This run uses the ASAP7 PDK with modified .lib files. The gates' delay, capacitance and power values were changed, so the results differ from those of the original ASAP7. The other PDK files (.lef, .gds, wire RC) are unchanged.

[src/rtl/data_mem_arbiter_if.sv]
// data_mem_arbiter_if
// Bundles the two requester ports (CPU load/store stage on port 0 and
// debug/loader on port 1) together with the command/strobe/data
// signals that run between the arbiter and data_memory.
//   slave  : the arbiter side. It takes the requests and read_data, and it
//            drives the acks, the errors, the load data and the memory commands.
//   master : the requester/memory side (mirror of slave).
interface data_mem_arbiter_if;
    // requester port 0
    logic        p0_req;
    logic        p0_we;
    logic [2:0]  p0_funct3;
    logic [31:0] p0_addr;
    logic [31:0] p0_wdata;
    logic        p0_ack;
    logic        p0_err;
    logic [31:0] p0_rdata;
    // requester port 1
    logic        p1_req;
    logic        p1_we;
    logic [2:0]  p1_funct3;
    logic [31:0] p1_addr;
    logic [31:0] p1_wdata;
    logic        p1_ack;
    logic        p1_err;
    logic [31:0] p1_rdata;
    // memory side
    logic        MemRead;
    logic        MemWrite;
    logic [2:0]  funct3;
    logic [31:0] endereco;
    logic [31:0] write_data;
    logic [31:0] read_data;

    modport slave (
        input  p0_req, p0_we, p0_funct3, p0_addr, p0_wdata,
        input  p1_req, p1_we, p1_funct3, p1_addr, p1_wdata,
        input  read_data,
        output p0_ack, p0_err, p0_rdata,
        output p1_ack, p1_err, p1_rdata,
        output MemRead, MemWrite, funct3, endereco, write_data
    );

    modport master (
        output p0_req, p0_we, p0_funct3, p0_addr, p0_wdata,
        output p1_req, p1_we, p1_funct3, p1_addr, p1_wdata,
        output read_data,
        input  p0_ack, p0_err, p0_rdata,
        input  p1_ack, p1_err, p1_rdata,
        input  MemRead, MemWrite, funct3, endereco, write_data
    );
endinterface

[src/rtl/data_mem_arbiter.sv]
// data_mem_arbiter
// Shares the single data_memory port between two requesters. It uses
// round-robin arbitration. It rejects illegal, misaligned and out-of-range
// accesses before they reach the memory. Every access, whether it is a load,
// a store or a rejected access, completes with a one-cycle ack in the third
// cycle after the grant edge.
// Ports:
//   clock : rising-edge clock, shared with data_memory
//   reset : asynchronous, active-high
//   bus   : data_mem_arbiter_if.slave, which carries the requester handshakes
//           (pN_*) and the memory command/strobe/read-data signals
module data_mem_arbiter #(
    parameter int unsigned MEM_BYTES = 1024
) (
    input  logic                 clock,
    input  logic                 reset,
    data_mem_arbiter_if.slave    bus
);

    typedef enum logic [1:0] {
        ST_IDLE  = 2'd0,
        ST_ISSUE = 2'd1,
        ST_RESP  = 2'd2
    } state_t;

    // Byte count of an access; 0 marks an illegal size code.
    function automatic logic [2:0] access_size(input logic [2:0] f3);
        logic [2:0] size;
        case (f3)
            3'b000:  size = 3'd1;
            3'b001:  size = 3'd2;
            3'b010:  size = 3'd4;
            default: size = 3'd0;
        endcase
        return size;
    endfunction

    // An access is rejected when the size code is illegal, the address is
    // misaligned, or the access runs past the end of memory. The end address
    // is formed in 33 bits, so an address near 2^32 cannot wrap back into range.
    function automatic logic access_bad(input logic [2:0] f3, input logic [31:0] addr);
        logic [2:0]  size;
        logic [32:0] end_addr;
        logic        misaligned;
        size     = access_size(f3);
        end_addr = {1'b0, addr} + {30'd0, size};
        case (f3)
            3'b001:  misaligned = addr[0];
            3'b010:  misaligned = (addr[1:0] != 2'b00);
            default: misaligned = 1'b0;
        endcase
        return (size == 3'd0) | misaligned | (end_addr > 33'(MEM_BYTES));
    endfunction

    state_t      state_r;
    logic        owner_r;
    logic        bad_r;
    logic        last_grant_r;
    logic        cmd_we_r;
    logic [2:0]  cmd_funct3_r;
    logic [31:0] cmd_addr_r;
    logic [31:0] cmd_wdata_r;
    logic        mem_read_r;
    logic        mem_write_r;
    logic        p0_ack_r;
    logic        p0_err_r;
    logic [31:0] p0_rdata_r;
    logic        p1_ack_r;
    logic        p1_err_r;
    logic [31:0] p1_rdata_r;

    logic        elig0_s;
    logic        elig1_s;
    logic        grant_valid_s;
    logic        grant_port_s;
    logic        sel_we_s;
    logic [2:0]  sel_funct3_s;
    logic [31:0] sel_addr_s;
    logic [31:0] sel_wdata_s;
    logic        sel_bad_s;

    // A port is masked in its own ack cycle. This keeps a requester that is
    // still lowering req from being granted a second time.
    assign elig0_s = bus.p0_req & ~p0_ack_r;
    assign elig1_s = bus.p1_req & ~p1_ack_r;

    // Grant selection: a lone eligible port wins; a tie goes to the port that was not granted last.
    always_comb begin
        grant_valid_s = 1'b0;
        grant_port_s  = 1'b0;
        if (elig0_s && elig1_s) begin
            grant_valid_s = 1'b1;
            grant_port_s  = ~last_grant_r;
        end else if (elig0_s) begin
            grant_valid_s = 1'b1;
            grant_port_s  = 1'b0;
        end else if (elig1_s) begin
            grant_valid_s = 1'b1;
            grant_port_s  = 1'b1;
        end else begin
            grant_valid_s = 1'b0;
            grant_port_s  = 1'b0;
        end
    end

    assign sel_we_s     = grant_port_s ? bus.p1_we     : bus.p0_we;
    assign sel_funct3_s = grant_port_s ? bus.p1_funct3 : bus.p0_funct3;
    assign sel_addr_s   = grant_port_s ? bus.p1_addr   : bus.p0_addr;
    assign sel_wdata_s  = grant_port_s ? bus.p1_wdata  : bus.p0_wdata;
    assign sel_bad_s    = access_bad(sel_funct3_s, sel_addr_s);

    // Sequencer IDLE -> ISSUE -> RESP, with all memory and requester outputs registered.
    always_ff @(posedge clock or posedge reset) begin
        if (reset) begin
            state_r      <= ST_IDLE;
            owner_r      <= 1'b0;
            bad_r        <= 1'b0;
            last_grant_r <= 1'b1;
            cmd_we_r     <= 1'b0;
            cmd_funct3_r <= 3'd0;
            cmd_addr_r   <= 32'd0;
            cmd_wdata_r  <= 32'd0;
            mem_read_r   <= 1'b0;
            mem_write_r  <= 1'b0;
            p0_ack_r     <= 1'b0;
            p0_err_r     <= 1'b0;
            p0_rdata_r   <= 32'd0;
            p1_ack_r     <= 1'b0;
            p1_err_r     <= 1'b0;
            p1_rdata_r   <= 32'd0;
        end else begin
            // Acks and errs are single-cycle pulses unless RESP sets them again.
            p0_ack_r <= 1'b0;
            p0_err_r <= 1'b0;
            p1_ack_r <= 1'b0;
            p1_err_r <= 1'b0;
            case (state_r)
                ST_IDLE: begin
                    if (grant_valid_s) begin
                        owner_r      <= grant_port_s;
                        last_grant_r <= grant_port_s;
                        bad_r        <= sel_bad_s;
                        cmd_we_r     <= sel_we_s;
                        cmd_funct3_r <= sel_funct3_s;
                        cmd_addr_r   <= sel_addr_s;
                        cmd_wdata_r  <= sel_wdata_s;
                        // A rejected access never raises a strobe.
                        mem_read_r   <= ~sel_we_s & ~sel_bad_s;
                        mem_write_r  <= sel_we_s & ~sel_bad_s;
                        state_r      <= ST_ISSUE;
                    end else begin
                        state_r <= ST_IDLE;
                    end
                end
                ST_ISSUE: begin
                    mem_read_r  <= 1'b0;
                    mem_write_r <= 1'b0;
                    state_r     <= ST_RESP;
                end
                ST_RESP: begin
                    // The memory registers read_data, so it is valid in this cycle.
                    if (owner_r) begin
                        p1_ack_r <= 1'b1;
                        p1_err_r <= bad_r;
                        if (!cmd_we_r) begin
                            p1_rdata_r <= bad_r ? 32'd0 : bus.read_data;
                        end else begin
                            p1_rdata_r <= p1_rdata_r;
                        end
                    end else begin
                        p0_ack_r <= 1'b1;
                        p0_err_r <= bad_r;
                        if (!cmd_we_r) begin
                            p0_rdata_r <= bad_r ? 32'd0 : bus.read_data;
                        end else begin
                            p0_rdata_r <= p0_rdata_r;
                        end
                    end
                    cmd_funct3_r <= 3'd0;
                    cmd_addr_r   <= 32'd0;
                    cmd_wdata_r  <= 32'd0;
                    state_r      <= ST_IDLE;
                end
                default: begin
                    mem_read_r  <= 1'b0;
                    mem_write_r <= 1'b0;
                    state_r     <= ST_IDLE;
                end
            endcase
        end
    end

    assign bus.p0_ack     = p0_ack_r;
    assign bus.p0_err     = p0_err_r;
    assign bus.p0_rdata   = p0_rdata_r;
    assign bus.p1_ack     = p1_ack_r;
    assign bus.p1_err     = p1_err_r;
    assign bus.p1_rdata   = p1_rdata_r;
    assign bus.MemRead    = mem_read_r;
    assign bus.MemWrite   = mem_write_r;
    assign bus.funct3     = cmd_funct3_r;
    assign bus.endereco   = cmd_addr_r;
    assign bus.write_data = cmd_wdata_r;

endmodule

[src/flat_wrapper.sv]
// flat-port wrapper written by rule: the top's interface ports become plain ports
module data_mem_arbiter_flat 
#(
    parameter int unsigned MEM_BYTES = 1024
)
  (clock, reset, bus_p0_req, bus_p0_we, bus_p0_funct3, bus_p0_addr, bus_p0_wdata, bus_p1_req, bus_p1_we, bus_p1_funct3, bus_p1_addr, bus_p1_wdata, bus_read_data, bus_p0_ack, bus_p0_err, bus_p0_rdata, bus_p1_ack, bus_p1_err, bus_p1_rdata, bus_MemRead, bus_MemWrite, bus_funct3, bus_endereco, bus_write_data);
  data_mem_arbiter_if bus_i ();
  input  logic clock;
  input  logic reset;
  input wire logic [$bits(bus_i.p0_req)-1:0] bus_p0_req;
  input wire logic [$bits(bus_i.p0_we)-1:0] bus_p0_we;
  input wire logic [$bits(bus_i.p0_funct3)-1:0] bus_p0_funct3;
  input wire logic [$bits(bus_i.p0_addr)-1:0] bus_p0_addr;
  input wire logic [$bits(bus_i.p0_wdata)-1:0] bus_p0_wdata;
  input wire logic [$bits(bus_i.p1_req)-1:0] bus_p1_req;
  input wire logic [$bits(bus_i.p1_we)-1:0] bus_p1_we;
  input wire logic [$bits(bus_i.p1_funct3)-1:0] bus_p1_funct3;
  input wire logic [$bits(bus_i.p1_addr)-1:0] bus_p1_addr;
  input wire logic [$bits(bus_i.p1_wdata)-1:0] bus_p1_wdata;
  input wire logic [$bits(bus_i.read_data)-1:0] bus_read_data;
  output wire logic [$bits(bus_i.p0_ack)-1:0] bus_p0_ack;
  output wire logic [$bits(bus_i.p0_err)-1:0] bus_p0_err;
  output wire logic [$bits(bus_i.p0_rdata)-1:0] bus_p0_rdata;
  output wire logic [$bits(bus_i.p1_ack)-1:0] bus_p1_ack;
  output wire logic [$bits(bus_i.p1_err)-1:0] bus_p1_err;
  output wire logic [$bits(bus_i.p1_rdata)-1:0] bus_p1_rdata;
  output wire logic [$bits(bus_i.MemRead)-1:0] bus_MemRead;
  output wire logic [$bits(bus_i.MemWrite)-1:0] bus_MemWrite;
  output wire logic [$bits(bus_i.funct3)-1:0] bus_funct3;
  output wire logic [$bits(bus_i.endereco)-1:0] bus_endereco;
  output wire logic [$bits(bus_i.write_data)-1:0] bus_write_data;
  assign bus_i.p0_req = bus_p0_req;
  assign bus_i.p0_we = bus_p0_we;
  assign bus_i.p0_funct3 = bus_p0_funct3;
  assign bus_i.p0_addr = bus_p0_addr;
  assign bus_i.p0_wdata = bus_p0_wdata;
  assign bus_i.p1_req = bus_p1_req;
  assign bus_i.p1_we = bus_p1_we;
  assign bus_i.p1_funct3 = bus_p1_funct3;
  assign bus_i.p1_addr = bus_p1_addr;
  assign bus_i.p1_wdata = bus_p1_wdata;
  assign bus_i.read_data = bus_read_data;
  assign bus_p0_ack = bus_i.p0_ack;
  assign bus_p0_err = bus_i.p0_err;
  assign bus_p0_rdata = bus_i.p0_rdata;
  assign bus_p1_ack = bus_i.p1_ack;
  assign bus_p1_err = bus_i.p1_err;
  assign bus_p1_rdata = bus_i.p1_rdata;
  assign bus_MemRead = bus_i.MemRead;
  assign bus_MemWrite = bus_i.MemWrite;
  assign bus_funct3 = bus_i.funct3;
  assign bus_endereco = bus_i.endereco;
  assign bus_write_data = bus_i.write_data;
  data_mem_arbiter #(.MEM_BYTES(MEM_BYTES)) u_core (.clock(clock), .reset(reset), .bus(bus_i));
endmodule
[config.mk]
export PLATFORM = asap7
export DESIGN_NAME = data_mem_arbiter_flat
export DESIGN_NICKNAME = d
export VERILOG_FILES = /design/src/rtl/data_mem_arbiter_if.sv /design/src/rtl/data_mem_arbiter.sv /design/src/flat_wrapper.sv
export SDC_FILE = /design/constraint.sdc
export NUM_CORES = 1
export LEC_CHECK = 0
export BUFFER_PORTS_ARGS = -buffer_cell BUFx4_ASAP7_75t_R
export CAP_MARGIN = 25
export CORE_UTILIZATION = 40
export CORNER = TC
export DETAILED_ROUTE_END_ITERATION = 6
export GPL_ROUTABILITY_DRIVEN = 0
export HOLD_SLACK_MARGIN = 6.0
export PLACE_DENSITY = 0.67
export SETUP_SLACK_MARGIN = 10.0
export SYNTH_ARGS = -nofsm -noshare
export SYNTH_HDL_FRONTEND = slang
export SYNTH_SLANG_ARGS = --single-unit
export TC_NLDM_LIB_FILES = /design/modified/asap7sc7p5t_AO_RVT_TT_nldm_211120.lib /design/modified/asap7sc7p5t_INVBUF_RVT_TT_nldm_220122.lib /design/modified/asap7sc7p5t_OA_RVT_TT_nldm_211120.lib /design/modified/asap7sc7p5t_SIMPLE_RVT_TT_nldm_211120.lib /design/modified/asap7sc7p5t_SEQ_RVT_TT_nldm_220123.lib
[constraint.sdc]
# times in ps, capacitances in fF
create_clock -name clock -period 840 [get_ports clock]
set_input_delay 252 -clock clock [delete_from_list [all_inputs] [get_ports clock]]
set_output_delay 252 -clock clock [all_outputs]
set_load 2 [all_outputs]
[asap7_excerpts/config.mk]
# Some lines of asap7/config.mk
# The design's config.mk overrides what is set with ?=.
export DONT_USE_CELLS          = *x1p*_ASAP7* *xp*_ASAP7*
export DONT_USE_CELLS          += SDF* ICG*
export IO_PLACER_H             ?= M4
export IO_PLACER_V             ?= M5
export MIN_ROUTING_LAYER       ?= M2
export MIN_CLK_ROUTING_LAYER   ?= M4
export MAX_ROUTING_LAYER       ?= M7
[asap7_excerpts/tech.lef]
# Some lines of asap7/lef/asap7_tech_1x_201209.lef
LAYER M1
  TYPE ROUTING ;
  DIRECTION VERTICAL ;
  PITCH 0.036 ;
  WIDTH 0.018 ;
END M1
LAYER M2
  TYPE ROUTING ;
  DIRECTION HORIZONTAL ;
  WIDTH 0.018 ;
  PITCH 0.045 0.036 ;
END M2
LAYER M3
  TYPE ROUTING ;
  DIRECTION VERTICAL ;
  PITCH 0.036 ;
  WIDTH 0.018 ;
END M3
LAYER M4
  TYPE ROUTING ;
  DIRECTION HORIZONTAL ;
  PITCH 0.048 ;
  WIDTH 0.024 ;
END M4
LAYER M5
  TYPE ROUTING ;
  DIRECTION VERTICAL ;
  PITCH 0.048 ;
  WIDTH 0.024 ;
END M5
LAYER M6
  TYPE ROUTING ;
  DIRECTION HORIZONTAL ;
  PITCH 0.064 ;
  WIDTH 0.032 ;
END M6
LAYER M7
  TYPE ROUTING ;
  DIRECTION VERTICAL ;
  PITCH 0.064 ;
  WIDTH 0.032 ;
  TYPE ROUTING ;
  DIRECTION VERTICAL ;
END M7
# Some lines of asap7/lef/asap7sc7p5t_28_R_1x_220121a.lef
SITE asap7sc7p5t
  CLASS CORE ;
  SIZE 0.054 BY 0.270 ;
END asap7sc7p5t
[asap7_excerpts/setRC.tcl]
# Some lines of asap7/setRC.tcl
# kohm/um and fF/um, for estimates until the routed wires are extracted.
set_layer_rc -layer M2 -resistance 4.62311E-02 -capacitance 1.84542E-01
set_layer_rc -layer M3 -resistance 3.63251E-02 -capacitance 1.53955E-01
set_layer_rc -layer M4 -resistance 2.03083E-02 -capacitance 1.89434E-01
set_layer_rc -layer M5 -resistance 1.93005E-02 -capacitance 1.71593E-01
set_layer_rc -layer M6 -resistance 1.18619E-02 -capacitance 1.76146E-01
set_layer_rc -layer M7 -resistance 1.25311E-02 -capacitance 1.47030E-01
set_wire_rc -signal -resistance 3.23151E-02 -capacitance 1.73323E-01
set_wire_rc -clock -resistance 5.13971E-02 -capacitance 1.44549E-01
[asap7_excerpts/modified/cells.lib]
/* Modified .lib (not the original ASAP7 values) */
/* Excerpt of the modified library that the flow read. Cells: for some kinds of gate, the type with
   the most instances after synthesis of run 1. Some cells of the worst setup path after synthesis
   of run 1 are included. Some of that path's arcs have their delay table, with only the index
   points near the path's slews and loads. Where several tables fit an arc's edges, the slowest sets
   its delay; tables that set no delay on this path are left out. The other tables are samples, cut
   to their first index points. Units and nominal conditions, the same in each file, are given once.
   Other cells, attributes and tables are omitted. */
/* /design/modified/asap7sc7p5t_AO_RVT_TT_nldm_211120.lib (modified) */
library (asap7sc7p5t_AO_RVT_TT_nldm_211120) {
  delay_model : table_lookup;
  capacitive_load_unit (1,ff);
  leakage_power_unit : "1pW";
  time_unit : "1ps";
  voltage_unit : "1V";
  input_threshold_pct_fall : 50;
  input_threshold_pct_rise : 50;
  nom_voltage : 0.7;
  output_threshold_pct_fall : 50;
  output_threshold_pct_rise : 50;
  slew_lower_threshold_pct_fall : 10;
  slew_lower_threshold_pct_rise : 10;
  slew_upper_threshold_pct_fall : 90;
  slew_upper_threshold_pct_rise : 90;
  lu_table_template (delay_template_7x7_x1) {
    variable_1 : input_net_transition;
    variable_2 : total_output_net_capacitance;
  }
  power_lut_template (power_template_7x7_x1) {
    variable_1 : input_transition_time;
    variable_2 : total_output_net_capacitance;
  }
  cell (AO21x1_ASAP7_75t_R) {
    area : 0.08748;
    leakage_power () {
      value : 128.613;
    }
    pin (Y) {
      direction : output;
      function : "(A1 * A2) + (B)";
      max_capacitance : 46.08;
      internal_power () {
        related_pin : "B";
        when : "(!A1 * !A2)";
        rise_power (power_template_7x7_x1) {
          index_1 ("5, 10, 20");
          index_2 ("0.72, 1.44");
          values ( \
            "0.0555896, 0.0578193", \
            "0.0533016, 0.0554053", \
            "0.0510598, 0.0528328" \
          );
        }
      }
    }
    pin (A1) {
      direction : input;
      capacitance : 0.394778;
    }
    pin (A2) {
      direction : input;
      capacitance : 0.404714;
    }
    pin (B) {
      direction : input;
      capacitance : 0.405223;
    }
  }
  cell (AO31x2_ASAP7_75t_R) {
    area : 0.23328;
    pin (Y) {
      direction : output;
      function : "(A1 * A2 * A3) + (B)";
      max_capacitance : 92.16;
      timing () {
        related_pin : "A3";
        timing_sense : positive_unate;
        timing_type : combinational;
        cell_fall (delay_template_7x7_x1) {
          index_1 ("10, 20");
          index_2 ("1.44, 2.88, 5.76");
          values ( \
            "20.5897, 23.5197, 28.5449", \
            "23.1028, 26.0244, 31.0448" \
          );
        }
      }
    }
    pin (A1) {
      direction : input;
      capacitance : 0.786368;
    }
    pin (A2) {
      direction : input;
      capacitance : 0.731967;
    }
    pin (A3) {
      direction : input;
      capacitance : 0.724661;
    }
    pin (B) {
      direction : input;
      capacitance : 0.64736;
    }
  }
}
/* /design/modified/asap7sc7p5t_INVBUF_RVT_TT_nldm_220122.lib (modified) */
library (asap7sc7p5t_INVBUF_RVT_TT_nldm_211120) {
  lu_table_template (delay_template_7x7_x1) {
    variable_1 : input_net_transition;
    variable_2 : total_output_net_capacitance;
  }
  power_lut_template (power_template_7x7_x1) {
    variable_1 : input_transition_time;
    variable_2 : total_output_net_capacitance;
  }
  cell (BUFx2_ASAP7_75t_R) {
    area : 0.0729;
    leakage_power () {
      value : 88.6769;
    }
    pin (Y) {
      direction : output;
      function : "A";
      max_capacitance : 92.16;
      internal_power () {
        related_pin : "A";
        rise_power (power_template_7x7_x1) {
          index_1 ("5, 10");
          index_2 ("1.44, 2.88, 5.76");
          values ( \
            "0.163365, 0.171178, 0.178232", \
            "0.159939, 0.167103, 0.175092" \
          );
        }
      }
    }
    pin (A) {
      direction : input;
      capacitance : 0.448794;
    }
  }
  cell (BUFx4f_ASAP7_75t_R) {
    area : 0.11664;
    pin (Y) {
      direction : output;
      function : "A";
      max_capacitance : 184.32;
      timing () {
        related_pin : "A";
        timing_sense : positive_unate;
        timing_type : combinational;
        cell_rise (delay_template_7x7_x1) {
          index_1 ("5, 10, 20");
          index_2 ("2.88, 5.76");
          values ( \
            "20.2356, 24.2557", \
            "22.3129, 26.404", \
            "26.3793, 30.4209" \
          );
        }
      }
    }
    pin (A) {
      direction : input;
      capacitance : 0.84352;
    }
  }
  cell (INVx1_ASAP7_75t_R) {
    area : 0.04374;
    leakage_power () {
      value : 38.3691;
    }
    pin (Y) {
      direction : output;
      function : "!A";
      max_capacitance : 46.08;
      timing () {
        related_pin : "A";
        timing_sense : negative_unate;
        timing_type : combinational;
        cell_fall (delay_template_7x7_x1) {
          index_1 ("40, 80");
          index_2 ("1.44, 2.88, 5.76");
          values ( \
            "11.9411, 16.4707, 23.4828", \
            "15.891, 22.2417, 31.5855" \
          );
        }
      }
    }
    pin (A) {
      direction : input;
      capacitance : 0.446348;
    }
  }
}
/* /design/modified/asap7sc7p5t_OA_RVT_TT_nldm_211120.lib (modified) */
library (asap7sc7p5t_OA_RVT_TT_nldm_211120) {
  lu_table_template (delay_template_7x7_x1) {
    variable_1 : input_net_transition;
    variable_2 : total_output_net_capacitance;
  }
  cell (OA211x2_ASAP7_75t_R) {
    area : 0.11664;
    leakage_power () {
      value : 91.8987;
    }
    pin (Y) {
      direction : output;
      function : "(A1 * B * C) + (A2 * B * C)";
      max_capacitance : 92.16;
      timing () {
        related_pin : "C";
        timing_sense : positive_unate;
        timing_type : combinational;
        when : "(A1 * A2 * B)";
        cell_fall (delay_template_7x7_x1) {
          index_1 ("10, 20");
          index_2 ("1.44, 2.88, 5.76");
          values ( \
            "40.5803, 44.8627, 51.6248", \
            "44.2092, 48.487, 55.2177" \
          );
        }
      }
    }
    pin (A1) {
      direction : input;
      capacitance : 0.361188;
    }
    pin (A2) {
      direction : input;
      capacitance : 0.382512;
    }
    pin (B) {
      direction : input;
      capacitance : 0.291421;
    }
    pin (C) {
      direction : input;
      capacitance : 0.299296;
    }
  }
}
/* /design/modified/asap7sc7p5t_SIMPLE_RVT_TT_nldm_211120.lib (modified) */
library (asap7sc7p5t_SIMPLE_RVT_TT_nldm_211120) {
  lu_table_template (delay_template_7x7_x1) {
    variable_1 : input_net_transition;
    variable_2 : total_output_net_capacitance;
  }
  cell (AND2x2_ASAP7_75t_R) {
    area : 0.08748;
    leakage_power () {
      value : 91.3695;
    }
    pin (Y) {
      direction : output;
      function : "(A * B)";
      max_capacitance : 92.16;
    }
    pin (A) {
      direction : input;
      capacitance : 0.425327;
    }
    pin (B) {
      direction : input;
      capacitance : 0.463163;
    }
  }
  cell (AND2x4_ASAP7_75t_R) {
    area : 0.1458;
    pin (Y) {
      direction : output;
      function : "(A * B)";
      max_capacitance : 184.32;
      timing () {
        related_pin : "B";
        timing_sense : positive_unate;
        timing_type : combinational;
        cell_fall (delay_template_7x7_x1) {
          index_1 ("5, 10, 20");
          index_2 ("2.88, 5.76");
          values ( \
            "19.0488, 22.2021", \
            "20.7512, 23.9392", \
            "24.5287, 27.7099" \
          );
        }
      }
    }
    pin (A) {
      direction : input;
      capacitance : 0.900082;
    }
    pin (B) {
      direction : input;
      capacitance : 0.868047;
    }
  }
  cell (FAx1_ASAP7_75t_R) {
    area : 0.20412;
    leakage_power () {
      value : 173.995;
    }
    pin (CON) {
      direction : output;
      function : "(!A * !B) + (!A * !CI) + (!B * !CI)";
      max_capacitance : 46.08;
      timing () {
        related_pin : "B";
        timing_sense : negative_unate;
        timing_type : combinational;
        when : "(!A * CI)";
        cell_rise (delay_template_7x7_x1) {
          index_1 ("10, 20");
          index_2 ("0.72, 1.44, 2.88");
          values ( \
            "25.5575, 32.3227, 45.5707", \
            "29.1986, 36.0275, 49.2833" \
          );
        }
      }
    }
    pin (SN) {
      direction : output;
      function : "(A * B * !CI) + (A * !B * CI) + (!A * B * CI) + (!A * !B * !CI)";
      max_capacitance : 46.08;
    }
    pin (A) {
      direction : input;
      capacitance : 1.20579;
    }
    pin (B) {
      direction : input;
      capacitance : 1.31783;
    }
    pin (CI) {
      direction : input;
      capacitance : 0.986344;
    }
  }
  cell (NAND2x1_ASAP7_75t_R) {
    area : 0.08748;
    leakage_power () {
      value : 58.3907;
    }
    pin (Y) {
      direction : output;
      function : "(!A) + (!B)";
      max_capacitance : 46.08;
      timing () {
        related_pin : "A";
        timing_sense : negative_unate;
        timing_type : combinational;
        cell_rise (delay_template_7x7_x1) {
          index_1 ("5, 10");
          index_2 ("0.72, 1.44");
          values ( \
            "11.1035, 14.2752", \
            "12.939, 16.2148" \
          );
        }
      }
    }
    pin (A) {
      direction : input;
      capacitance : 0.712932;
    }
    pin (B) {
      direction : input;
      capacitance : 0.713038;
    }
  }
  cell (NOR2x1_ASAP7_75t_R) {
    area : 0.08748;
    leakage_power () {
      value : 67.2915;
    }
    pin (Y) {
      direction : output;
      function : "(!A * !B)";
      max_capacitance : 46.08;
      timing () {
        related_pin : "A";
        timing_sense : negative_unate;
        timing_type : combinational;
        cell_fall (delay_template_7x7_x1) {
          index_1 ("20, 40");
          index_2 ("0.72, 1.44, 2.88");
          values ( \
            "14.7539, 17.7409, 23.001", \
            "19.5579, 23.7491, 30.3102" \
          );
        }
      }
    }
    pin (A) {
      direction : input;
      capacitance : 0.75102;
    }
    pin (B) {
      direction : input;
      capacitance : 0.762885;
    }
  }
  cell (OR3x1_ASAP7_75t_R) {
    area : 0.08748;
    leakage_power () {
      value : 87.92;
    }
    pin (Y) {
      direction : output;
      function : "(A) + (B) + (C)";
      max_capacitance : 46.08;
      timing () {
        related_pin : "A";
        timing_sense : positive_unate;
        timing_type : combinational;
        cell_rise (delay_template_7x7_x1) {
          index_1 ("5, 10, 20");
          index_2 ("0.72, 1.44");
          values ( \
            "8.64806, 10.6372", \
            "9.73726, 11.7227", \
            "11.606, 13.5962" \
          );
        }
      }
    }
    pin (A) {
      direction : input;
      capacitance : 0.467292;
    }
    pin (B) {
      direction : input;
      capacitance : 0.436919;
    }
    pin (C) {
      direction : input;
      capacitance : 0.437145;
    }
  }
  cell (TIEHIx1_ASAP7_75t_R) {
    area : 0.04374;
    leakage_power () {
      value : 0.859296;
    }
    pin (H) {
      direction : output;
      function : "1";
    }
  }
  cell (XNOR2x2_ASAP7_75t_R) {
    area : 0.16038;
    leakage_power () {
      value : 193.96;
    }
    pin (Y) {
      direction : output;
      function : "(A * B) + (!A * !B)";
      max_capacitance : 92.16;
      timing () {
        related_pin : "A";
        timing_sense : positive_unate;
        timing_type : combinational;
        when : "B";
        cell_rise (delay_template_7x7_x1) {
          index_1 ("5, 10, 20");
          index_2 ("1.44, 2.88");
          values ( \
            "16.9815, 19.8474", \
            "17.8769, 20.7424", \
            "19.6202, 22.4762" \
          );
        }
      }
    }
    pin (A) {
      direction : input;
      capacitance : 0.651679;
    }
    pin (B) {
      direction : input;
      capacitance : 0.630033;
    }
  }
}
/* /design/modified/asap7sc7p5t_SEQ_RVT_TT_nldm_220123.lib (modified) */
library (asap7sc7p5t_SEQ_RVT_TT_nldm_220123) {
  lu_table_template (delay_template_7x7) {
    variable_1 : input_net_transition;
    variable_2 : total_output_net_capacitance;
  }
  power_lut_template (passive_power_template_7x1) {
    variable_1 : input_transition_time;
  }
  cell (DFFASRHQNx1_ASAP7_75t_R) {
    area : 0.37908;
    leakage_power () {
      value : 305.868;
    }
    pin (QN) {
      direction : output;
      function : "IQN";
      max_capacitance : 46.08;
      timing () {
        related_pin : "CLK";
        timing_sense : non_unate;
        timing_type : rising_edge;
        cell_rise (delay_template_7x7) {
          index_1 ("5, 10, 20");
          index_2 ("0.72, 1.44, 2.88");
          values ( \
            "33.8488, 37.2719, 42.9011", \
            "34.9871, 38.4091, 44.0421", \
            "37.2016, 40.6351, 46.262" \
          );
        }
      }
    }
    pin (CLK) {
      direction : input;
      capacitance : 0.333287;
      internal_power () {
        when : "(!D * !RESETN * !SETN * !QN)";
        rise_power (passive_power_template_7x1) {
          index_1 ("5, 10, 20");
          values ( \
            "0.173559, 0.17167, 0.168498" \
          );
        }
      }
    }
    pin (D) {
      direction : input;
      capacitance : 0.404409;
    }
    pin (RESETN) {
      direction : input;
      capacitance : 0.532649;
    }
    pin (SETN) {
      direction : input;
      capacitance : 0.777204;
    }
    ff (IQN,IQNN) {
      clear : "!SETN";
      clocked_on : "CLK";
      next_state : "!D";
      preset : "!RESETN";
    }
  }
}
The following results are with the modified .lib, not the original.
# [Use of the excerpt's cells after synthesis of run 1]
[synth_cell_usage] cell="BUFx2" count=186 total_area_um2=13.559
[synth_cell_usage] cell="INVx1" count=154 total_area_um2=6.736
[synth_cell_usage] cell="DFFASRHQNx1" count=143 total_area_um2=54.208
[synth_cell_usage] cell="AO21x1" count=142 total_area_um2=12.422
[synth_cell_usage] cell="AND2x2" count=107 total_area_um2=9.360
[synth_cell_usage] cell="NOR2x1" count=78 total_area_um2=6.823
[synth_cell_usage] cell="OA211x2" count=33 total_area_um2=3.849
[synth_cell_usage] cell="NAND2x1" count=14 total_area_um2=1.225
[synth_cell_usage] cell="OR3x1" count=13 total_area_um2=1.137
[synth_cell_usage] cell="XNOR2x2" count=12 total_area_um2=1.925
[synth_cell_usage] cell="AO31x2" count=2 total_area_um2=0.467
[synth_cell_usage] cell="FAx1" count=1 total_area_um2=0.204
[synth_cell_usage] cell="AND2x4" count=1 total_area_um2=0.146
[synth_cell_usage] cell="BUFx4f" count=1 total_area_um2=0.117
[synth_cell_usage] cell="TIEHIx1" count=1 total_area_um2=0.044
[synth_cell_usage] cell="other types (23)" count=193 total_area_um2=21.753
[synth_cell_usage] cell="all cells" count=1081 total_area_um2=133.976

# [Cell delays on the worst setup path before layout of run 1]
# Ideal clock, no wire load.
[synth_path_start] path_kind="in2reg" port_arrival_ps=252.0
[synth_arcs] cell="AND2x4" pins="B->Y" edges="fall->fall" input_transition_ps=0.0 fanout=6 load_cap_fF=2.59 arc_delay_ps=17.0 out_arrival_ps=269.0
[synth_arcs] cell="BUFx6f" pins="A->Y" edges="fall->fall" input_transition_ps=10.2 fanout=10 load_cap_fF=3.79 arc_delay_ps=22.7 out_arrival_ps=291.8
[synth_arcs] cell="OAI21x1" pins="B->Y" edges="fall->rise" input_transition_ps=11.1 fanout=10 load_cap_fF=4.79 arc_delay_ps=17.2 out_arrival_ps=309.0
[synth_arcs] cell="BUFx6f" pins="A->Y" edges="rise->rise" input_transition_ps=52.2 fanout=10 load_cap_fF=4.33 arc_delay_ps=34.5 out_arrival_ps=343.5
[synth_arcs] cell="BUFx6f" pins="A->Y" edges="rise->rise" input_transition_ps=15.0 fanout=10 load_cap_fF=5.05 arc_delay_ps=24.5 out_arrival_ps=367.9
[synth_arcs] cell="BUFx4f" pins="A->Y" edges="rise->rise" input_transition_ps=14.5 fanout=10 load_cap_fF=4.67 arc_delay_ps=26.7 out_arrival_ps=394.6
[synth_arcs] cell="BUFx2" pins="A->Y" edges="rise->rise" input_transition_ps=17.8 fanout=10 load_cap_fF=4.46 arc_delay_ps=34.6 out_arrival_ps=429.2
[synth_arcs] cell="BUFx2" pins="A->Y" edges="rise->rise" input_transition_ps=28.8 fanout=10 load_cap_fF=4.66 arc_delay_ps=39.0 out_arrival_ps=468.2
[synth_arcs] cell="NOR2x1" pins="A->Y" edges="rise->fall" input_transition_ps=30.2 fanout=1 load_cap_fF=0.41 arc_delay_ps=15.6 out_arrival_ps=483.8
[synth_arcs] cell="AO21x1" pins="B->Y" edges="fall->fall" input_transition_ps=14.5 fanout=1 load_cap_fF=0.45 arc_delay_ps=21.0 out_arrival_ps=504.8
[synth_arcs] cell="BUFx2" pins="A->Y" edges="fall->fall" input_transition_ps=8.0 fanout=1 load_cap_fF=1.32 arc_delay_ps=23.6 out_arrival_ps=528.4
[synth_arcs] cell="FAx1" pins="B->CON" edges="fall->rise" input_transition_ps=11.4 fanout=3 load_cap_fF=1.19 arc_delay_ps=30.5 out_arrival_ps=558.9
[synth_arcs] cell="INVx1" pins="A->Y" edges="rise->fall" input_transition_ps=48.0 fanout=4 load_cap_fF=1.93 arc_delay_ps=14.4 out_arrival_ps=573.3
[synth_arcs] cell="AND3x1" pins="B->Y" edges="fall->fall" input_transition_ps=16.0 fanout=1 load_cap_fF=0.34 arc_delay_ps=17.7 out_arrival_ps=590.9
[synth_arcs] cell="AO221x1" pins="C->Y" edges="fall->fall" input_transition_ps=6.2 fanout=1 load_cap_fF=0.29 arc_delay_ps=26.1 out_arrival_ps=617.0
[synth_arcs] cell="OA211x2" pins="B->Y" edges="fall->fall" input_transition_ps=9.1 fanout=1 load_cap_fF=0.29 arc_delay_ps=35.0 out_arrival_ps=652.0
[synth_arcs] cell="OA211x2" pins="C->Y" edges="fall->fall" input_transition_ps=12.2 fanout=1 load_cap_fF=0.29 arc_delay_ps=38.0 out_arrival_ps=690.0
[synth_arcs] cell="OA211x2" pins="C->Y" edges="fall->fall" input_transition_ps=12.2 fanout=1 load_cap_fF=0.72 arc_delay_ps=39.3 out_arrival_ps=729.2
[synth_arcs] cell="AO31x2" pins="A3->Y" edges="fall->fall" input_transition_ps=13.8 fanout=3 load_cap_fF=1.31 arc_delay_ps=21.3 out_arrival_ps=750.5
[synth_arcs] cell="AND5x1" pins="A->Y" edges="fall->fall" input_transition_ps=8.5 fanout=1 load_cap_fF=0.40 arc_delay_ps=19.7 out_arrival_ps=770.2
[synth_arcs] cell="AO21x1" pins="A2->Y" edges="fall->fall" input_transition_ps=7.5 fanout=1 load_cap_fF=1.01 arc_delay_ps=19.8 out_arrival_ps=790.0
[synth_arcs] cell="BUFx6f" pins="A->Y" edges="fall->fall" input_transition_ps=11.2 fanout=1 load_cap_fF=0.40 arc_delay_ps=19.9 out_arrival_ps=809.9
[synth_path_end] arrival_ps=809.9 required_time_ps=834.9 path_slack_ps=24.9

The following results are with the modified .lib, not the original.
==> summary.txt, run 1 <==
Placement
  • Port Buffer Count: 308
  • Hpwl dp: 2550 um
  • DP Worst Slack: 89.1 ps

Floorplan
  • IO Pins: 309
  • FP Rows: 67
  • Placeable Area: 330 um^2
  • Overall die width: 20.3 um
  • Die Height: 20.3 um
  • Initial core utilization: 0.406
  • Die ar.: 412 um^2

Yosys
  • Post-synthesis adder-cell area fraction: 0.00152
  • Synthesized instance count: 1081
  • Xor and xnor area share after synthesis: 0.0144
  • Mapped cell area: 134 um^2
  • Synthesized area per cell: 0.124 um^2
  • Ys Warns: 1
  • Largest family of logic cells by synthesized area: compound AO/OA/AOI/OAI gates
  • #FFs+latches synth: 143
  • Synth Flop Type: DFFASRHQNx1
  • Sequential-to-total area share from yosys stat: 0.405
  • Fraction of registers with async set/reset: 1.00
  • Post-synthesis simple-gate area fraction: 0.198
  • Yosys cell types: 38
  • Post-synthesis compound-gate area fraction: 0.217

STA
  • Final hold violation count: 0
  • Worst Max-Slew Pin Slew: 249 ps
  • Setup tns final: 0 ps
  • Max-Slew Margin vs Limit: 0.221
  • Setup ws final: 179 ps
  • RSZ-0062 raised after global routing: false
  • Final period utilization: 0.787
  • Tmin final: 661 ps
  • Max frequency: 1.51 GHz
  • Final max-slew violation count: 0
  • Worst Skew: 5.43 ps
  • Final setup fails: 0

Pwr
  • VDD IR max: 1.42 mV
  • P_leak: 109 nW
  • Total power: 0.657 mW
  • Power Density: 3930 nW/um^2

Clock tree
  • Postcts setup bufs: 0
  • CTS H-tree lvls: 4
  • Num CTS Buffers: 17
  • Clock transition at path regs: 17 ps
  • Post_cts resized: 0
  • Hold buffers post-CTS: 0
  • Clock buffer depth: 2
  • Clock Tree Root: BUFx4
  • CTS tree: built
  • Clock Latency Late Sink: 99 ps
  • Clk sink count: 143

Outcome
  • Status: complete, no violations

Job
  • Max_cap viols: 0

Routing
  • 1st-pass router iterations: 4
  • Drt drc: 0
  • Detailed Route Iter0 Violations: 303
  • Wire length per cell: 2.27 um
  • Vias: 10500
  • ANT nets after route: 0
  • Routed Wire Length: 3420 um
  • Avg Vias per Cell: 6.96

Global route
  • Total GRT Usage: 0.0990
  • Pin count of the biggest net entering global routing: 81
  • Gr ovfl total: 0
  • First-pass GRT wire length: 5210 um
  • Vias in the first global route: 9738

Final layout
  • Final Util: 0.506
  • Most frequent cells in the layout: BUFx4, INVx1, DFFASRHQNx1, TIEHIx1, AO21x1
  • Syn-to-layout area delta: 24.8%
  • Fin nets: 1531
  • Commonest non-fill, non-tap cell in the layout: BUFx4
  • Proportion of layout cells with a drive suffix above 1: 0.376
  • Number of diodes: 0

Min path
  • Hold Crit Class: flip-flop to flip-flop
  • Hold depth: 1

Critical path
  • Critical Path Fanout Max: 80
  • Type of the worst setup path: input pin to flip-flop
  • CP Launch Type: input pin
  • Critical Path, Cell by Cell: BUFx4, NAND2x2, OAI21x1, BUFx6f, AO21x1, AND4x2, AND4x1, OA222x2, AND3x1, AND4x1, AO21x1
  • Crit end category: flip-flop
  • Worst Path Arrival: 740 ps
  • Crit-path slowest cell: OAI21x1
  • WP data required: 919 ps
  • Reg2reg path depth: 9
  • Critical Path Max Stage Delay: 76 ps
-- critical path, delay by kind of cell --
| family | cells | cell delay (ps) |
|---|---|---|
| simple gates | 5 | 197 |
| buf+inv | 2 | 101 |
| compound gates | 4 | 175 |
-- cell type report --
type                       count  area [um^2]
multi-input combinational    583         57.8
clock inverter                11        0.846
clock buffer                  21         4.83
timing repair buffer         315         32.5
fill                        1840          163
sequential                   143         54.2
inverter                     155         6.82
tie                          143         6.25
tap                          134         3.91
-- routing by layer --
| metal | track usage | wire [um] | vias to the layer above |
|---|---|---|---|
| M6 | 0 | 3 | 0 |
| M5 | 0.0253 | 135 | 2 |
| M7 | 0 | 0 | - |
| M1 | - | - | 3902 |
| M3 | 0.187 | 1540 | 789 |
| M4 | 0.0546 | 512 | 155 |
| M2 | 0.221 | 1230 | 5629 |
-- state kept, by name (all words and copies together), names as in the netlist, 2 cells and up --
signal / cells
u_core.bus.p0_rdata: 32
u_core.bus.endereco: 32
u_core.bus.write_data: 32
u_core.bus.p1_rdata: 32
u_core.state_r: 2
u_core.bus.funct3: 3
-- where the power goes --
| group | internal (mW) | switching (mW) |
|---|---|---|
| clock | 0.120 | 0.0681 |
| sequential | 0.137 | 0.0183 |
| combinational | 0.141 | 0.173 |
| total | 0.397 | 0.259 |
-- cells in the mapped netlist (all sizes together), types with 8 or more instances --
library cell	n	share of area
XNOR2	12	0.014
DFFASRHQN	143	0.40
BUF	199	0.11
AND3	32	0.021
OR3	13	0.0085
AO21	143	0.093
AO32	67	0.058
NAND2	15	0.010
OA211	33	0.029
NOR2	78	0.051
AOI21	11	0.0096
AND4	18	0.014
AND2	108	0.071
AND5	9	0.0078
INV	155	0.051
OR4	8	0.0061
-- metrics by stage --
stage	std cells	hold WS [ps]	instance area, um^2
finish	1505	40.4	167
global route	1505	42.4	167
CTS	1505	40.8	167
detailed placement	1473	41.1	161
global placement	1471	40.6	161
floorplan	1223	38.2	140
-- final timing paths --
kind,startpoint,endpoint,slack (ps)
setup / recovery,bus_p0_req,u_core.bus.MemRead,179
hold / removal,u_core.owner_r,u_core.owner_r,40
setup reg to reg,u_core.last_grant_r,u_core.bus.MemRead,303
hold reg to reg,u_core.owner_r,u_core.owner_r,40
max in group asynchronous,reset,u_core.bus.p1_rdata[9],468
min in group asynchronous,reset,u_core.bus.write_data[0],206
-- cells by family after synthesis --
| kind of cell | after synthesis |
|---|---|
| adder cells (fa/ha/maj) | 1 |
| flip-flops | 143 |
| AND/OR/NAND/NOR | 291 |
| XOR/XNOR | 12 |
| other | 1 |
| buffers and inverters | 354 |
| AO/OA/AOI/OAI | 279 |
Note: power is estimated with default switching activity, not from simulation.
==> run 2: changes to the inputs <==
- PLACE_DENSITY: 0.67 -> 0.7
- clock period: 840 -> 570 ps (I/O delays scaled with it)
The following results are with the modified .lib, not the original.
==> summary.txt, run 2 (same netlist as run 1, synthesis figures left out) <==
Routing
  • Avg Vias per Cell: 6.97 (+0.11%)
  • ANT nets after route: 0 (unchanged)
  • Routed Wire Length: 3450 um (+0.96%)
  • Drt drc: 0 (unchanged)
  • 1st-pass router iterations: 4 (unchanged)
  • DRT M2 WL: 1250 um (+2.0%)
  • M3 wire len: 1570 um (+1.9%)
  • Wire length per cell: 2.24 um (-1.4%)
  • M4 Wirelength: 499 um (-2.5%)
  • Vias: 10700 (+2.5%)
  • Detailed Route Iter0 Violations: 253 (-17%)

Clock tree
  • Clk sink count: 143 (unchanged)
  • Clock transition at path regs: 17 ps (about the same)
  • CTS tree: built
  • Hold buffers post-CTS: 0 (unchanged)
  • CTS H-tree lvls: 4 (unchanged)
  • Clock buffer depth: 2 (unchanged)
  • Postcts setup bufs: 0 (unchanged)
  • Post_cts resized: 0 (unchanged)
  • Clock Tree Root: BUFx4
  • Num CTS Buffers: 17 (unchanged)
  • Clock Latency Late Sink: 99 ps (about the same)

STA
  • Setup tns final: 0 ps (unchanged)
  • Worst Max-Slew Pin Slew: 251 ps (+1.44 ps)
  • Final setup fails: 0 (unchanged)
  • Max-Slew Margin vs Limit: 0.216 (-0.00451)
  • RSZ-0062 raised after global routing: false
  • Final max-slew violation count: 0 (unchanged)
  • Setup ws final: 67.1 ps (-111 ps)
  • Worst Skew: 5.32 ps (-0.111 ps)
  • Final hold violation count: 0 (unchanged)
  • Tmin final: 503 ps
  • Final period utilization: 0.882
  • Max frequency: 1.99 GHz

Critical path
  • Critical Path Max Stage Delay: 70 ps (-7 ps)
  • Worst Path Arrival: 580 ps (-160 ps)
  • Worst reg2reg setup slack: 86 ps (-218 ps)
  • WP data required: 647 ps (-272 ps)
  • CP Launch Type: input pin
  • Critical Path, Cell by Cell: BUFx4, AND2x4, OAI21x1, BUFx3, BUFx3, AO21x1, OA211x2, OA211x2, OA211x2, AO31x2, AND5x1, AOI22x1
  • Crit end category: flip-flop
  • Cell family with most CP delay: compound AO/OA/AOI/OAI gates
  • Cell depth of the worst setup path: 12 (+1)
  • Type of the worst setup path: input pin to flip-flop
  • Crit-path slowest cell: BUFx3
  • Reg2reg path depth: 9 (unchanged)
  • Critical Path Fanout Max: 47 (-41%)
  • Reg-to-reg endpoint: u_core.bus.MemWrite
  • RR Startpoint: u_core.last_grant_r
  • CP most frequent cell: OA211x2
  • Worst Path Buf+Inv: 3 (+1)

Pwr
  • P_leak: 112 nW (+2.5%)
  • Total power: 0.968 mW (+47%)
  • VDD IR max: 1.79 mV (+26%)
  • Power Density: 5650 nW/um^2 (+44%)

Final layout
  • Syn-to-layout area delta: 27.8%
  • Filler cells: 1723 (-6.4%)
  • Post-route insts no fill: 1541 (+2.4%)
  • Fin nets: 1567 (+2.4%)
  • Most frequent cells in the layout: BUFx4, INVx1, DFFASRHQNx1, TIEHIx1, AO21x1
  • Commonest non-fill, non-tap cell in the layout: BUFx4
  • Proportion of layout cells with a drive suffix above 1: 0.395 (+0.0188)
  • Number of diodes: 0 (unchanged)

Floorplan
  • Placeable Area: 330 um^2 (unchanged)
  • Initial core utilization: 0.406 (unchanged)
  • Die ar.: 412 um^2 (unchanged)
  • Die Height: 20.3 um (unchanged)
  • FP Rows: 67 (unchanged)
  • IO Pins: 309 (unchanged)
  • Overall die width: 20.3 um (unchanged)

Global route
  • First-pass GRT wire length: 5300 um (+1.6%)
  • Total GRT Usage: 0.100 (+0.00145)
  • Pin count of the biggest net entering global routing: 73 (-9.9%)
  • Vias in the first global route: 9834 (+0.99%)
  • Gr ovfl total: 0 (unchanged)

Placement
  • DP Worst Slack: -20.0 ps (-109 ps)
  • Hpwl dp: 2620 um (+2.9%)
  • Port Buffer Count: 308 (unchanged)
  • Placed cells: 1509 (+2.4%)

Min path
  • Hold path endpoint: u_core.owner_r
  • Hold depth: 1 (unchanged)
  • HP Start: u_core.owner_r
  • Hold Crit Class: flip-flop to flip-flop

Outcome
  • Status: complete, no violations

Job
  • Max_cap viols: 0 (unchanged)
run 2: cell count changes in the layout (fill, tap and decap cells not counted), moves of 2 or more:
cell | previous run | this run
BUFx12f | 2 | 0
INVx1 | 156 | 153
INVx6 | 2 | 4
INVx3 | 4 | 2
CKINVDCx5p33 | 0 | 3
BUFx3 | 3 | 39
CKINVDCx6p67 | 0 | 3
BUFx24 | 3 | 1
INVx4 | 3 | 0
BUFx6f | 3 | 6
run 2: through the flow:
stage | hold slack (ps) | cell area (um^2) | utilization
global placement | 40.4 | 164 | 0.498
CTS | 40.4 | 171 | 0.519
detailed placement | 40.6 | 164 | 0.498
floorplan | 38.2 | 141 | -
global route | 41.1 | 171 | 0.519
finish | 40.0 | 171 | 0.519
run 2: worst max path at each step:
stage	startpoint	end
after floorplan	bus_p1_req	u_core.bus.MemRead
after global placement	bus_p1_req	u_core.bad_r
after detailed placement	bus_p1_req	u_core.bad_r
after CTS	bus_p1_req	u_core.bad_r
after global routing	bus_p0_req	u_core.bus.MemWrite
final	bus_p1_req	u_core.bad_r
run 2: report_power, final:
part | internal [mW] | total (mW) | leakage, nW | switching, mW
Clock | 0.160 | 0.270 | 5.39 | 0.111
Combinational | 0.214 | 0.473 | 83.5 | 0.259
Sequential | 0.202 | 0.225 | 23.1 | 0.0231
run 2: final cells by class:
| class | count | area, um^2 | share of cell area |
|---|---|---|---|
| timing repair buffer | 351 | 35.4 | 0.207 |
| tap | 134 | 3.91 | 0.0228 |
| clock buffer | 21 | 4.27 | 0.0249 |
| inverter | 155 | 6.82 | 0.0398 |
| sequential | 143 | 54.2 | 0.316 |
| clock inverter | 11 | 2.55 | 0.0149 |
| multi-input combinational | 583 | 57.8 | 0.338 |
| tie | 143 | 6.25 | 0.0365 |
run 2: routing by layer:
layer	vias up	GRT usage	part of all wire
M7	-	0	0
M5	0	0.0257	0.038
M6	0	0	0
M2	5776	0.227	0.36
M3	846	0.191	0.45
M4	143	0.0512	0.14
M1	3974	-	-
==> run 3: changes to the inputs <==
- CORE_ASPECT_RATIO: default -> 0.7
The following results are with the modified .lib, not the original.
==> summary.txt, run 3 (same netlist as run 1, synthesis figures left out) <==
Clock tree
  • CTS H-tree lvls: 4 (unchanged)
  • Postcts setup bufs: 0 (unchanged)
  • Clock Tree Root: BUFx8
  • Clk sink count: 143 (unchanged)
  • Num CTS Buffers: 17 (unchanged)
  • CTS tree: built
  • Clock buffer depth: 2 (unchanged)
  • Post_cts resized: 0 (unchanged)
  • Clock Latency Late Sink: 92 ps (-8 ps)
  • Clock transition at path regs: 15 ps (-2 ps)
  • Hold buffers post-CTS: 0 (unchanged)

Pwr
  • Switching pwr: 0.404 mW (+2.9%)
  • P_int: 0.683 mW (+19%)
  • Flop pwr share: 0.207 (-0.025)
  • Clock Power Share: 0.359 (+0.080)
  • VDD IR max: 4.03 mV (+130%)
  • Net Sw Frac: 0.372 (-0.0338)
  • Combinational power share: 0.434 (-0.055)
  • P_leak: 114 nW (+1.7%)
  • Power Density: 6330 nW/um^2 (+12%)
  • Total power: 1.09 mW (+12%)

Critical path
  • Critical Path Fanout Max: 10 (-79%)
  • Worst reg2reg setup slack: 89 ps (+3 ps)
  • Worst Path Arrival: 585 ps (+5 ps)
  • RR Startpoint: u_core.last_grant_r
  • WP data required: 637 ps (-9 ps)
  • Reg-to-reg endpoint: u_core.bad_r
  • Crit path launch: bus_p0_req
  • Type of the worst setup path: input pin to flip-flop
  • Crit end category: flip-flop
  • Reg2reg path depth: 14 (+5)
  • CP Launch Type: input pin

Placement
  • Hpwl dp: 2560 um (-2.3%)
  • Port Buffer Count: 308 (unchanged)
  • Dpl cell area: 163 um^2 (-1.0%)

Floorplan
  • Overall die width: 23.9 um (+18%)
  • Die Height: 17.3 um (-15%)
  • Die ar.: 413 um^2 (+0.29%)
  • Placeable Area: 330 um^2 (about the same)
  • IO Pins: 309 (unchanged)
  • Initial core utilization: 0.406 (about the same)
  • FP Rows: 56 (-16%)

Routing
  • Vias: 10800 (+0.28%)
  • Drt drc: 0 (unchanged)
  • Detailed Route Iter0 Violations: 349 (+38%)
  • Wire length per cell: 2.28 um (+1.7%)
  • Routed Wire Length: 3430 um (-0.58%)
  • ANT nets after route: 0 (unchanged)
  • Avg Vias per Cell: 7.15 (+2.6%)
  • 1st-pass router iterations: 4 (unchanged)

STA
  • Worst Skew: 6.97 ps (+1.65 ps)
  • Setup tns final: 0 ps (unchanged)
  • Max-Slew Margin vs Limit: 0.209 (-0.00763)
  • Final setup fails: 0 (unchanged)
  • Worst Max-Slew Pin Slew: 253 ps (+2.44 ps)
  • RSZ-0062 raised after global routing: false
  • Final hold violation count: 0 (unchanged)
  • Tmin final: 518 ps (+14.7 ps)
  • Max frequency: 1.93 GHz (-2.8%)
  • Final max-slew violation count: 0 (unchanged)
  • Final period utilization: 0.908 (+0.0257)

Final layout
  • Proportion of layout cells with a drive suffix above 1: 0.389 (-0.00636)
  • Post-Layout Inst Area: 172 um^2 (+0.17%)
  • Most frequent cells in the layout: BUFx4, INVx1, DFFASRHQNx1, TIEHIx1, AO21x1
  • Number of diodes: 0 (unchanged)
  • Fin nets: 1554 (-0.83%)
  • Final Util: 0.520 (+0.00139)
  • Syn-to-layout area delta: 28.1%
  • Commonest non-fill, non-tap cell in the layout: BUFx4

Outcome
  • Status: complete, no violations

Global route
  • First-pass GRT wire length: 5240 um (-1.1%)
  • Total GRT Usage: 0.0996 (-0.000878)
  • Pin count of the biggest net entering global routing: 78 (+6.8%)
  • Vias in the first global route: 9865 (+0.32%)
  • Gr ovfl total: 0 (unchanged)

Min path
  • Hold Crit Class: flip-flop to flip-flop
  • HP Start: u_core.owner_r
  • Hold depth: 1 (unchanged)
  • Hold path endpoint: u_core.owner_r

Job
  • Max_cap viols: 0 (unchanged)
==> run 3: changes by cell type in the layout (fill, tap and decap cells not counted), sizes merged <==
cell and delta:
BUF -11, CKINVDC -3, INV +1
==> run 3: final cells by class <==
| class | count | area, um^2 |
|---|---|---|
| fillers | 1708 | 158 |
| multi-input cells | 583 | 57.8 |
| flip-flops and latches | 143 | 54.2 |
| repair buffers | 338 | 34.4 |
| clock buffers | 23 | 7.38 |
| inverters | 155 | 6.82 |
| tie cells | 143 | 6.25 |
| well taps | 112 | 3.27 |
| clock inverters | 9 | 1.46 |
==> run 3: worst max-delay path by stage <==
stage | to | slack (ps)
final | u_core.bad_r | 52
after global placement | u_core.bad_r | -19
after global routing | u_core.bad_r | 40
after detailed placement | u_core.bad_r | -26
after floorplan | u_core.bus.MemRead | -110
after CTS | u_core.bad_r | 60
==> run 3: power by group through the flow <==
stage / clock (mW) / combinational (mW) / sequential, mW
after floorplan: 0 / 0.387 / 0.222
after global placement: 0 / 0.471 / 0.228
after detailed placement: 0 / 0.472 / 0.229
after CTS: 0.395 / 0.474 / 0.226
after global routing: 0.404 / 0.500 / 0.229
final: 0.390 / 0.471 / 0.225
==> run 3: per-layer routing <==
layer  global-route usage  vias to the layer above  wire length, um
M7                      0                        -                0
M4                 0.0524                      197              523
M2                  0.241                     5749             1280
M6                      0                        0                0
M1                      -                     3948                -
M3                  0.169                      875             1440
M5                 0.0357                        0              187
==> run 3: critical path, cell delays in order <==
cell     delay, ps
BUFx4           26
NAND2x2         19
OAI21x1         35
BUFx6f          36
NOR2x2          11
AO21x1          23
FAx1            32
INVx1           17
AND3x1          19
AO221x1         27
OA211x2         36
OA211x2         36
OA211x2         38
AO31x2          20
AND5x1          23
AOI22x1         12
==> run 3: per-stage QoR <==
stage	worst slack (ps)	instances	hold WS, ps
after global routing	39.9	1506	42.0
after CTS	60.2	1506	40.9
final	52.5	1506	40.3
after floorplan	-110	1223	38.2
after detailed placement	-25.7	1474	41.0
after global placement	-18.9	1474	40.6
